**src/rtl/pipe_ctrl.sv**
```systemverilog
// Pipeline hazard/stall/flush controller with a shadow scoreboard of EX/MEM/WB destinations.
// Build option: define FORWARDING_EN to stall only on load-use; otherwise stall until the producer retires.
module pipe_ctrl (
  input  logic        clk_i,
  input  logic        rst_i,
  input  logic        id_valid_i,
  input  logic [4:0]  id_rs1_addr_i,
  input  logic [4:0]  id_rs2_addr_i,
  input  logic        id_rs1_re_i,
  input  logic        id_rs2_re_i,
  input  logic [4:0]  id_rd_addr_i,
  input  logic        id_rd_we_i,
  input  logic        id_mem_re_i,
  input  logic        exe_redirect_i,
  input  logic        exe_mc_start_i,
  input  logic        exe_mc_done_i,
  output logic        pc_stall_o,
  output logic        if_id_stall_o,
  output logic        id_exe_stall_o,
  output logic        if_id_flush_o,
  output logic        id_exe_flush_o,
  output logic        exe_mem_flush_o,
  output logic [31:0] stall_cnt_o
);

  typedef struct packed {
    logic       vld;
    logic [4:0] rd;
    logic       we;
    logic       is_load;
  } slot_t;

  typedef enum logic {
    RUN     = 1'b0,
    MC_BUSY = 1'b1
  } state_t;

  localparam slot_t BUBBLE = '0;

  function automatic logic src_match(input logic re, input logic [4:0] addr, input slot_t s);
    return re && (addr != 5'd0) && s.vld && s.we && (s.rd == addr);
  endfunction

  function automatic logic [31:0] sat_inc(input logic [31:0] cnt);
    return (cnt == 32'hFFFF_FFFF) ? cnt : cnt + 32'd1;
  endfunction

  state_t      state_q, state_d;
  slot_t       ex_p0, mem_p1, wb_p2;
  slot_t       ex_d, mem_d, wb_d;
  slot_t       id_slot;
  logic        hazard;
  logic        run_like;
  logic [31:0] stall_cnt_q;
  logic        unused_wb;

  assign id_slot = '{vld: id_valid_i, rd: id_rd_addr_i, we: id_rd_we_i, is_load: id_mem_re_i};
  assign unused_wb = ^wb_p2;

`ifdef FORWARDING_EN
  // Only a load still in EX cannot be forwarded in time.
  assign hazard = id_valid_i && ex_p0.is_load &&
                  (src_match(id_rs1_re_i, id_rs1_addr_i, ex_p0) ||
                   src_match(id_rs2_re_i, id_rs2_addr_i, ex_p0));
`else
  assign hazard = id_valid_i &&
                  (src_match(id_rs1_re_i, id_rs1_addr_i, ex_p0)  ||
                   src_match(id_rs2_re_i, id_rs2_addr_i, ex_p0)  ||
                   src_match(id_rs1_re_i, id_rs1_addr_i, mem_p1) ||
                   src_match(id_rs2_re_i, id_rs2_addr_i, mem_p1) ||
                   src_match(id_rs1_re_i, id_rs1_addr_i, wb_p2)  ||
                   src_match(id_rs2_re_i, id_rs2_addr_i, wb_p2));
`endif

  // A completing multi-cycle op releases the pipe in the same cycle.
  assign run_like = (state_q == RUN) || exe_mc_done_i;

  always_comb begin
    pc_stall_o      = 1'b0;
    if_id_stall_o   = 1'b0;
    id_exe_stall_o  = 1'b0;
    if_id_flush_o   = 1'b0;
    id_exe_flush_o  = 1'b0;
    exe_mem_flush_o = 1'b0;
    state_d         = state_q;
    ex_d            = ex_p0;
    mem_d           = mem_p1;
    wb_d            = wb_p2;

    if (!run_like) begin
      pc_stall_o      = 1'b1;
      if_id_stall_o   = 1'b1;
      id_exe_stall_o  = 1'b1;
      exe_mem_flush_o = 1'b1;
      mem_d           = BUBBLE;
      wb_d            = mem_p1;
    end else begin
      mem_d = ex_p0;
      wb_d  = mem_p1;
      if (exe_redirect_i) begin
        if_id_flush_o  = 1'b1;
        id_exe_flush_o = 1'b1;
        ex_d           = BUBBLE;
      end else if (hazard) begin
        pc_stall_o     = 1'b1;
        if_id_stall_o  = 1'b1;
        id_exe_flush_o = 1'b1;
        ex_d           = BUBBLE;
      end else begin
        ex_d = id_valid_i ? id_slot : BUBBLE;
      end
    end

    case (state_q)
      RUN:     if (exe_mc_start_i && !exe_mc_done_i) state_d = MC_BUSY;
      MC_BUSY: if (exe_mc_done_i) state_d = RUN;
      default: state_d = RUN;
    endcase

    // Reset dominates: fetch and ID are flushed, nothing is held.
    if (rst_i) begin
      pc_stall_o      = 1'b0;
      if_id_stall_o   = 1'b0;
      id_exe_stall_o  = 1'b0;
      if_id_flush_o   = 1'b1;
      id_exe_flush_o  = 1'b1;
      exe_mem_flush_o = 1'b0;
    end
  end

  always_ff @(posedge clk_i or posedge rst_i) begin
    if (rst_i) begin
      state_q     <= RUN;
      ex_p0       <= BUBBLE;
      mem_p1      <= BUBBLE;
      wb_p2       <= BUBBLE;
      stall_cnt_q <= '0;
    end else begin
      state_q <= state_d;
      // EX -> MEM -> WB scoreboard advance
      ex_p0   <= ex_d;
      mem_p1  <= mem_d;
      wb_p2   <= wb_d;
      if (pc_stall_o) stall_cnt_q <= sat_inc(stall_cnt_q);
    end
  end

  assign stall_cnt_o = stall_cnt_q;

endmodule

```
**config.mk**
```make
export PLATFORM = asap7
export DESIGN_NAME = pipe_ctrl
export DESIGN_NICKNAME = d
export VERILOG_FILES = /design/src/rtl/pipe_ctrl.sv
export SDC_FILE = /design/constraint.sdc
export NUM_CORES = 1
export LEC_CHECK = 0
export ABC_AREA = 1
export BUFFER_PORTS_ARGS = -buffer_cell BUFx2_ASAP7_75t_R
export CAP_MARGIN = 40
export CELL_PAD_IN_SITES_DETAIL_PLACEMENT = 0
export CELL_PAD_IN_SITES_GLOBAL_PLACEMENT = 1
export CORE_MARGIN = 2
export CORE_UTILIZATION = 51
export CORNER = BC
export CTS_CLUSTER_DIAMETER = 5
export DETAILED_ROUTE_END_ITERATION = 6
export PLACE_DENSITY_LB_ADDON = 0.1
export SYNTH_ARGS = -nofsm -noshare
export SYNTH_HDL_FRONTEND = slang
export SYNTH_SLANG_ARGS = --single-unit
```
**constraint.sdc**
```tcl
# times in ps, capacitances in fF
create_clock -name clk_i -period 420 [get_ports clk_i]
set_input_delay 21 -clock clk_i [delete_from_list [all_inputs] [get_ports clk_i]]
set_output_delay 21 -clock clk_i [all_outputs]
set_load 1 [all_outputs]
```
==> metrics.md, run 1 <==
| Metric | Value |
|---|---|
| Mapped Cells | `450` |
| IO Pins | `63` |
| Total GRT Usage | `0.0633` |
| N_diodes | `0` |
| First DRT Iteration DRCs | `79` |
| Syn avg cell area | `0.138 um^2` |
| Seq/Total Area, Yosys | `0.329` |
| Routed Antenna Nets | `0` |
| Crit path kind | `register to output port` |
| Hold crit path type | `primary input to register` |
| Final Max Slew Viols | `0` |
| Dpl hpwl | `905 um` |
| DRC violations left | `0` |
| Power Dens Cells | `4990 nW/um^2` |
| Worst Clk Skew | `3.27 ps` |
| Vias in the first global route | `3893` |
| Post CTS Setup Buffer Count | `0` |
| Worst EP arrival | `277 ps` |
| Worst slew pin tran | `128 ps` |
| Worst rel slew slack | `0.599` |
| Final period utilization | `0.710` |
| Simple-gate portion of the synthesized area | `0.342` |
| FMAX | `3.35 GHz` |
| Clock root cell | `BUFx4` |
| Fillers | `703` |
| Worst setup EP type | `output port` |
| Post-Syn Area | `62.2 um^2` |
| Critical Path, Cell by Cell | `XNOR2x2 > NOR2x1 > AND3x1 > NAND2x1 > AOI21x1 > OAI21x1 > AOI21x1 > BUFx6f > BUFx2` |
| Number of synthesized register bits | `54` |
| Most used flip-flop cell after synthesis | `DFFASRHQNx1` |
| Skew-Pair Late Insertion Delay | `45 ps` |
| Placed Instances | `628` |
| First-pass GRT wire length | `1910 um` |
| Average wire per standard cell | `1.80 um` |
| CTS tree | `done` |
| Synth area leader | `DFFASRHQNx1` |
| Cts repair resizes | `0` |
| Vias per cell | `6.12` |
| Adder-cell share of the synthesized area | `0` |
| Status | `finished, final reports clean` |
| Routed WL | `1170 um` |
| CTS Buf Count | `5` |
| Fin util | `0.599` |
| Total gr overflow | `0` |
| Die area | `226 um^2` |
| Synth cell types | `29` |
| Max-Cap Viols | `0` |
| Cell area after placement | `68.9 um^2` |
| Chip width | `15.0 um` |
| Largest net degree at the start of global routing | `55` |
| Layout Cells excl Fill | `651` |
| Setup TNS | `0 ps` |
| RSZ-0062 raised after global routing | `no` |
| Post-synthesis compound-gate area fraction | `0.118` |
| Most used cell, CP | `AOI21x1` |
| Final Critical Period | `298 ps` |
| Area delta synth->final | `13.9%` |
| H-Tree Depth | `2` |
| Final hold vios | `0` |
| Drt first pass iters | `4` |
| Peak VDD IR | `2340 uV` |
| Max incr delay on CP | `58 ps` |
| Xor/xnor share of the synthesized area | `0.111` |
| Largest family of logic cells by synthesized area | `simple AND/OR/NAND/NOR gates` |
| Fin nets | `595` |
| Clk slew on worst S/H paths | `23 ps` |
| CP top delay family | `flip-flops` |
| Share of cells above drive strength 1 | `0.292` |
| Dominant cells by area after synthesis | `DFFASRHQNx1, NOR2x1, NAND3x1` |
| RePlAce Congestion | `0.547` |
| Crit path required time | `399 ps` |
| Die height | `15.0 um` |
| Post-synth ARST share | `1.00` |
| Core area | `118 um^2` |
| Hold Buf Count CTS | `15` |
| Syn. warnings | `1` |
| Clock Tree Buf Depth | `2` |
| # setup viols final | `0` |
| Most frequent cells after synthesis | `NOR2x1, INVx1, DFFASRHQNx1, NAND3x1, NAND2x1` |
| Critical Path Fanout Max | `37` |
| Sink Count | `54` |
| LEAKAGE | `35.8 nW` |
| Vias | `3983` |
| Row cnt | `40` |
| Most frequent cell after synthesis | `NOR2x1` |
| Post-synth top area share | `0.329` |
| Startpoint types | `register` |
| WP buf/inv | `2` |
| CP max stage cell | `DFFASRHQNx1` |
| Initial core utilization | `0.526` |
| Final instance area | `70.9 um^2` |
| I/O Buffers | `61` |
-- final cells by class --
type | count | area (um^2) | area share
clock inverter | 2 | 0.190 | 0.00267
clock buffer | 6 | 0.685 | 0.00967
multi-input combinational | 302 | 35.5 | 0.502
inverter | 73 | 3.34 | 0.0471
tap | 80 | 2.33 | 0.0329
tie | 54 | 2.36 | 0.0333
sequential | 54 | 20.5 | 0.289
timing repair buffer | 80 | 5.95 | 0.0839
-- final timing paths --
check | slack (ps) | start | depth (start not counted) | endpoint
setup / recovery | 122 | ex_p0[3] | 9 | if_id_stall_o
hold / removal | 5 | exe_mc_done_i | 4 | state_q
setup reg to reg | 131 | stall_cnt_o[0] | 10 | stall_cnt_o[12]
hold reg to reg | 35 | mem_p1[7] | 1 | wb_p2[7]
max in group asynchronous | 376 | rst_i | 3 | stall_cnt_o[24]
min in group asynchronous | 12 | rst_i | 3 | mem_p1[7]
-- state kept, by name, indices dropped and copies added (netlist names) --
name	flops
ex_p0	7
mem_p1	7
wb_p2	7
state_q	1
stall_cnt_o	32
-- per-stage QoR --
stage	setup WS [ps]	hold WS (ps)	total power [mW]
floorplan	140	20.5	0.232
global placement	141	32.9	0.245
detailed placement	138	33.2	0.245
CTS	125	2.85	0.357
global route	112	4.67	0.368
finish	122	4.86	0.353
-- cell usage in the layout (no fill, tap or decap), types with 4 or more instances in the layout --
| cell | count |
|---|---|
| AND2x2 | 8 |
| AND3x1 | 17 |
| AO21x1 | 6 |
| AOI21x1 | 22 |
| BUFx2 | 76 |
| BUFx4 | 5 |
| DFFASRHQNx1 | 54 |
| INVx1 | 63 |
| INVx2 | 10 |
| NAND2x1 | 33 |
| NAND2x2 | 13 |
| NAND3x1 | 35 |
| NOR2x1 | 72 |
| NOR3x1 | 5 |
| OAI21x1 | 28 |
| OAI22x1 | 6 |
| OR4x1 | 4 |
| TIEHIx1 | 54 |
| XNOR2x2 | 12 |
| XOR2x2 | 30 |
-- layer usage --
layer,share of wire,up-vias,global-route usage,wire length [um]
M2,0.36,2233,0.123,420
M5,0.038,0,0.0183,45
M7,0,-,0,0
M1,-,1581,-,-
M4,0.062,41,0.0215,73
M3,0.54,128,0.143,631
M6,0,0,0,0
-- worst register-to-register path: cells and delay by family (launching register included) --
kind,cells,stage delay [ps]
AO/OA/AOI/OAI,1,10
buffers and inverters,1,38
AND/OR/NAND/NOR,8,170
flip-flops,1,60
-- report_power, final --
part | total [mW] | internal [mW] | switching [mW]
combinational | 0.105 | 0.0474 | 0.0579
sequential | 0.138 | 0.127 | 0.0114
clock | 0.110 | 0.0432 | 0.0665
total | 0.353 | 0.218 | 0.136
-- logic make-up (layout without fill, tap and decap cells) --
group | after synthesis | count (layout)
other | 1 | 54
buffers and inverters | 93 | 161
and+or+nand+nor | 196 | 196
xor gates and xnor gates | 43 | 43
AOI/OAI and AO/OA | 63 | 63
DFF | 54 | 54
Note: power is estimated with default switching activity, not from simulation.
==> inputs of run 2 (changes only) <==
--- a/config.mk
+++ b/config.mk
@@ -11,7 +11,7 @@
 export CELL_PAD_IN_SITES_DETAIL_PLACEMENT = 0
 export CELL_PAD_IN_SITES_GLOBAL_PLACEMENT = 1
 export CORE_MARGIN = 2
-export CORE_UTILIZATION = 51
+export CORE_UTILIZATION = 43
 export CORNER = BC
 export CTS_CLUSTER_DIAMETER = 5
 export DETAILED_ROUTE_END_ITERATION = 6
==> constraint.sdc (replaced) <==
# times in ps, capacitances in fF
create_clock -name clk_i -period 260 [get_ports clk_i]
set_input_delay 13 -clock clk_i [delete_from_list [all_inputs] [get_ports clk_i]]
set_output_delay 13 -clock clk_i [all_outputs]
set_load 1 [all_outputs]
==> metrics.md, run 2 (synthesis results as in run 1) <==
| Metric | Value |
|---|---|
| Power Dens Cells | `7970 nW/um^2 (+60%)` |
| Clock root cell | `BUFx4` |
| Final period utilization | `0.993` |
| Critical Path Fanout Max | `8 (-78%)` |
| Reg area | `20.5 um^2 (unchanged)` |
| Share of cells above drive strength 1 | `0.347 (+0.0550)` |
| Hold crit path type | `primary input to register` |
| First DRT Iteration DRCs | `66 (-16%)` |
| Area delta synth->final | `22.2%` |
| Total GRT Usage | `0.0611 (-0.00227)` |
| FMAX | `3.87 GHz` |
| Number of flip-flops in the largest register | `32 (unchanged)` |
| Fin nets | `637 (+7.1%)` |
| Initial core utilization | `0.449 (-0.0765)` |
| Vias per cell | `6.02 (-1.6%)` |
| Fillers | `802 (+14%)` |
| Vias in the first global route | `3962 (+1.8%)` |
| Row cnt | `43 (+7.5%)` |
| Die area | `257 um^2 (+14%)` |
| Core area | `139 um^2 (+17%)` |
| N_diodes | `0 (unchanged)` |
| Average wire per standard cell | `1.80 um (+0.38%)` |
| Clock Tree Buf Depth | `2 (unchanged)` |
| Peak VDD IR | `4150 uV (+78%)` |
| Chip width | `16.0 um (+6.5%)` |
| Skew-Pair Late Insertion Delay | `46 ps (about the same)` |
| LEAKAGE | `41.6 nW (+16%)` |
| Worst rel slew slack | `0.781 (+0.182)` |
| Most frequent cells in the layout | `BUFx2, NOR2x1, INVx1, DFFASRHQNx1, TIEHIx1` |
| Worst Clk Skew | `3.28 ps (+0.00239 ps)` |
| Worst hold slack | `5.38 ps (+0.525 ps)` |
| First-pass GRT wire length | `2050 um (+7.1%)` |
| Largest net degree at the start of global routing | `45 (-18%)` |
| Die height | `16.0 um (+6.5%)` |
| Worst slew pin tran | `70.1 ps (-58.1 ps)` |
| Routed WL | `1260 um (+7.8%)` |
| Drt first pass iters | `4 (unchanged)` |
| # setup viols final | `0 (unchanged)` |
| I/O Buffers | `61 (unchanged)` |
| H-Tree Depth | `2 (unchanged)` |
| CTS Buf Count | `5 (unchanged)` |
| Max-Cap Viols | `0 (unchanged)` |
| DRC violations left | `0 (unchanged)` |
| Final Max Slew Viols | `0 (unchanged)` |
| Worst hold stages | `5 (+1)` |
| Total gr overflow | `0 (unchanged)` |
| Status | `finished, final reports clean` |
| Final hold vios | `0 (unchanged)` |
| RSZ-0062 raised after global routing | `yes` |
| Power Total | `0.606 mW (+71%)` |
| Sink Count | `54 (unchanged)` |
| Final Critical Period | `258 ps` |
| Crit path kind | `register to register` |
| RePlAce Congestion | `0.550 (+0.55%)` |
| Startpoint types | `register` |
| Crit path required time | `294 ps (-105 ps)` |
| IO Pins | `63 (unchanged)` |
| Most frequent standard cell in the layout excluding fill and tap cells | `BUFx2` |
| Routed Antenna Nets | `0 (unchanged)` |
| Register-to-Register Path Depth | `14 (+4)` |
| R2R Setup Slk | `2 ps (-130 ps)` |
| Worst EP arrival | `292 ps (+14 ps)` |
| Clk slew on worst S/H paths | `23 ps (about the same)` |
| Dpl hpwl | `973 um (+7.5%)` |
| Multi-input logic area | `35.9 um^2 (+1.1%)` |
| Worst setup EP type | `register` |
| Vias | `4208 (+5.6%)` |
| CTS tree | `done` |
==> run 2: layer usage <==
metal	global-route usage	vias to the layer above	wire length, um
M5	0.0181	0	37
M7	0	-	0
M4	0.0208	35	111
M1	-	1663	-
M3	0.109	181	558
M6	0	0	0
M2	0.151	2329	554
==> run 2: repair_timing <==
action | 4_1_cts | 5_1_grt
endpoints found under the setup margin | 2 | 24
setup buffers | 14 | 5
pin swaps | 9 | 7
resized for setup | 6 | 6
hold buffers | 24 | 0
hold endpoints to repair | 17 | 0
==> run 2: final cells by class <==
class | instances | area share
tie cells | 54 | 0.0311
inverters | 73 | 0.0441
well taps | 86 | 0.0330
clock buffers | 7 | 0.0107
multi-input cells | 302 | 0.473
flip-flops and latches | 54 | 0.269
repair buffers | 122 | 0.138
clock inverters | 1 | 0.00134
==> run 2: worst paths after layout <==
| check | startpoint | end |
|---|---|---|
| max | wb_p2[3] | stall_cnt_o[14] |
| min | exe_mc_done_i | state_q |
| max reg2reg | wb_p2[3] | stall_cnt_o[14] |
| min reg2reg | mem_p1[7] | wb_p2[7] |
| max in group asynchronous | rst_i | stall_cnt_o[24] |
| min in group asynchronous | rst_i | ex_p0[6] |
==> run 2: report_power, final <==
group | internal, mW | switching [mW]
registers | 0.205 | 0.0163
clock network | 0.0807 | 0.107
logic | 0.0943 | 0.102
==> run 2: metrics by stage <==
step            util  setup TNS [ps]  cell area [um^2]  cells  worst slack [ps]
2_1_floorplan      -               0              64.6    503              27.7
3_3_place_gp   0.508               0              70.4    647              18.0
3_5_place_dp   0.510               0              70.7    648              16.2
4_1_cts        0.541           -1.92              74.9    694             -1.27
5_1_grt        0.549            -180              76.0    699             -12.3
6_report       0.549               0              76.0    699              1.84
==> run 2: worst max-delay path: stages (launching register included) <==
cell,delay (ps)
DFFASRHQNx1,49
XOR2x2,28
NAND2x1,7
NOR2x1,12
INVx2,6
NOR2x1,9
OAI21x1,9
NAND2x1,16
OAI21x1,10
AOI21x1,18
BUFx10,22
BUFx3,17
BUFx12f,16
NAND3x2,8
NAND2x1,11
==> inputs of run 3 (changes only) <==
--- a/config.mk
+++ b/config.mk
@@ -8,10 +8,10 @@
 export ABC_AREA = 1
 export BUFFER_PORTS_ARGS = -buffer_cell BUFx2_ASAP7_75t_R
 export CAP_MARGIN = 40
-export CELL_PAD_IN_SITES_DETAIL_PLACEMENT = 0
-export CELL_PAD_IN_SITES_GLOBAL_PLACEMENT = 1
+export CELL_PAD_IN_SITES_DETAIL_PLACEMENT = 1
+export CELL_PAD_IN_SITES_GLOBAL_PLACEMENT = 2
 export CORE_MARGIN = 2
-export CORE_UTILIZATION = 43
+export CORE_UTILIZATION = 36
 export CORNER = BC
 export CTS_CLUSTER_DIAMETER = 5
 export DETAILED_ROUTE_END_ITERATION = 6
==> metrics.md, run 3 (synthesis results as in run 1) <==
| Metric | Value |
|---|---|
| Startpoint types | `register` |
| Worst setup EP type | `output port` |
| Largest net degree at the start of global routing | `34 (-24%)` |
| Peak VDD IR | `2860 uV (-31%)` |
| Routed WL | `1390 um (+11%)` |
| Final hold vios | `0 (unchanged)` |
| Crit path required time | `247 ps (-47 ps)` |
| I/O Buffers | `61 (unchanged)` |
| Sink Count | `54 (unchanged)` |
| N_diodes | `0 (unchanged)` |
| CTS tree | `done` |
| Final period utilization | `0.981 (-0.0117)` |
| Total GRT Usage | `0.0589 (-0.00215)` |
| First-pass GRT wire length | `2230 um (+9.0%)` |
| Routed Antenna Nets | `0 (unchanged)` |
| DRC violations left | `0 (unchanged)` |
| FMAX | `3.92 GHz (+1.2%)` |
| Clock Tree Buf Depth | `2 (unchanged)` |
| LEAKAGE | `40.1 nW (-3.7%)` |
| Core area | `169 um^2 (+22%)` |
| Most frequent standard cell in the layout excluding fill and tap cells | `BUFx2` |
| Area delta synth->final | `20.1%` |
| Critical Path Fanout Max | `5 (-3)` |
| Vias in the first global route | `4270 (+7.8%)` |
| Worst rel slew slack | `0.786 (+0.00518)` |
| CTS Buf Count | `5 (unchanged)` |
| CP max stage cell | `DFFASRHQNx1` |
| Power Total | `0.574 mW (-5.2%)` |
| Chip width | `17.1 um (+7.0%)` |
| Worst slew pin tran | `68.4 ps (-1.66 ps)` |
| # setup viols final | `0 (unchanged)` |
| Critical Path, Cell by Cell | `XOR2x2 > NAND2x1 > NOR2x1 > INVx2 > NOR2x1 > OAI21x1 > NAND2x1 > OAI21x1 > AOI21x1 > BUFx6f > BUFx2` |
| Vias per cell | `5.92 (-1.7%)` |
| Crit path kind | `register to output port` |
| Worst EP arrival | `242 ps (-50 ps)` |
| Drt first pass iters | `3 (-1)` |
| RSZ-0062 raised after global routing | `yes` |
| Skew-Pair Late Insertion Delay | `47 ps (about the same)` |
| Most frequent cells in the layout | `BUFx2, NOR2x1, INVx1, DFFASRHQNx1, TIEHIx1` |
| Clk slew on worst S/H paths | `23 ps (about the same)` |
| Number of flip-flops in the largest register | `32 (unchanged)` |
| Power Dens Cells | `7680 nW/um^2 (-3.6%)` |
| Dpl hpwl | `1100 um (+13%)` |
| IO Pins | `63 (unchanged)` |
| Hold crit path type | `primary input to register` |
| Worst hold slack | `8.10 ps (+2.71 ps)` |
| Fin nets | `632 (-0.78%)` |
| Die area | `294 um^2 (+14%)` |
| Vias | `4166 (-1.0%)` |
| Clock root cell | `BUFx4` |
| First DRT Iteration DRCs | `50 (-24%)` |
| Total gr overflow | `0 (unchanged)` |
| Row cnt | `48 (+12%)` |
| Worst Clk Skew | `3.57 ps (+0.291 ps)` |
| H-Tree Depth | `2 (unchanged)` |
| Initial core utilization | `0.368 (-0.0817)` |
| Final Max Slew Viols | `0 (unchanged)` |
| Share of cells above drive strength 1 | `0.337 (-0.0103)` |
| Status | `finished, final reports clean` |
| Max incr delay on CP | `48 ps (about the same)` |
| Final Critical Period | `255 ps (-3.05 ps)` |
| Average wire per standard cell | `1.98 um (+9.8%)` |
| Die height | `17.1 um (+7.0%)` |
| RePlAce Congestion | `0.541 (-1.5%)` |
| Max-Cap Viols | `0 (unchanged)` |
## run 3: cell types whose count changed in the layout (fill, tap and decap cells not counted)
cell / change
NAND3x1: +3
NAND3x2: -3
BUFx12f: -2
BUFx2: +2
BUFx3: -2
BUFx6f: -2
INVx4: +2
BUFx10: -1
BUFx12: -1
INVx2: -1
INVx3: +1
INVx5: -1
## run 3: per-stage QoR
step	worst slack [ps]	std cells	utilization	TNS (ps)	instance area, um^2
after CTS	1.93	694	0.436	0	73.8
after floorplan	27.7	503	-	0	64.6
after global routing	-6.76	704	0.441	-13.5	74.7
after global placement	1.52	655	0.416	0	70.4
after detailed placement	-1.00	656	0.418	-1.04	70.7
final	4.89	704	0.441	0	74.7
## run 3: routing by layer
| metal | GRT usage | vias up | wire [um] |
|---|---|---|---|
| M3 | 0.133 | 105 | 767 |
| M7 | 0 | - | 0 |
| M6 | 0 | 0 | 0 |
| M2 | 0.114 | 2364 | 518 |
| M1 | - | 1654 | - |
| M4 | 0.0220 | 43 | 70 |
| M5 | 0.0143 | 0 | 37 |
## run 3: final timing paths
path                       slack [ps]         endpoint          start  cells past startpoint
max in group asynchronous         193  stall_cnt_o[22]          rst_i                      6
min in group asynchronous          13          state_q          rst_i                      5
hold / removal                      8          state_q  exe_mc_done_i                      5
setup reg to reg                   13  stall_cnt_o[15]       wb_p2[3]                     13
setup / recovery                    5       pc_stall_o       wb_p2[3]                     11
hold reg to reg                    36         wb_p2[7]      mem_p1[7]                      1
## run 3: cell type report
| class | instances | area (um^2) |
|---|---|---|
| Inverter | 73 | 3.38 |
| Tie cell | 54 | 2.36 |
| Multi-Input combinational cell | 302 | 35.5 |
| Clock inverter | 2 | 0.160 |
| Tap cell | 96 | 2.80 |
| Clock buffer | 6 | 0.583 |
| Fill cell | 1162 | 94.6 |
| Timing Repair Buffer | 117 | 9.43 |
| Sequential cell | 54 | 20.5 |
## run 3: repair_timing
action	in CTS	in global routing
gates cloned	0	0
setup buffers	6	10
endpoints found under the setup margin	11	17
resized for setup	1	2
hold endpoints to repair	28	0
pin swaps	0	8
hold buffers	24	0
## run 3: report_power, final
part | leakage [nW] | internal, mW | switching (mW)
clock | 0.538 | 0.0562 | 0.107
combinational | 34.0 | 0.0888 | 0.101
sequential | 5.51 | 0.205 | 0.0158
## run 3: worst max-delay path, delay by kind of cell, from the launching register on
kind | cells | cell delay [ps]
AO/OA/AOI/OAI | 3 | 33
XOR/XNOR | 1 | 22
buffers and inverters | 3 | 41
flip-flops | 1 | 48
AND/OR/NAND/NOR | 4 | 48
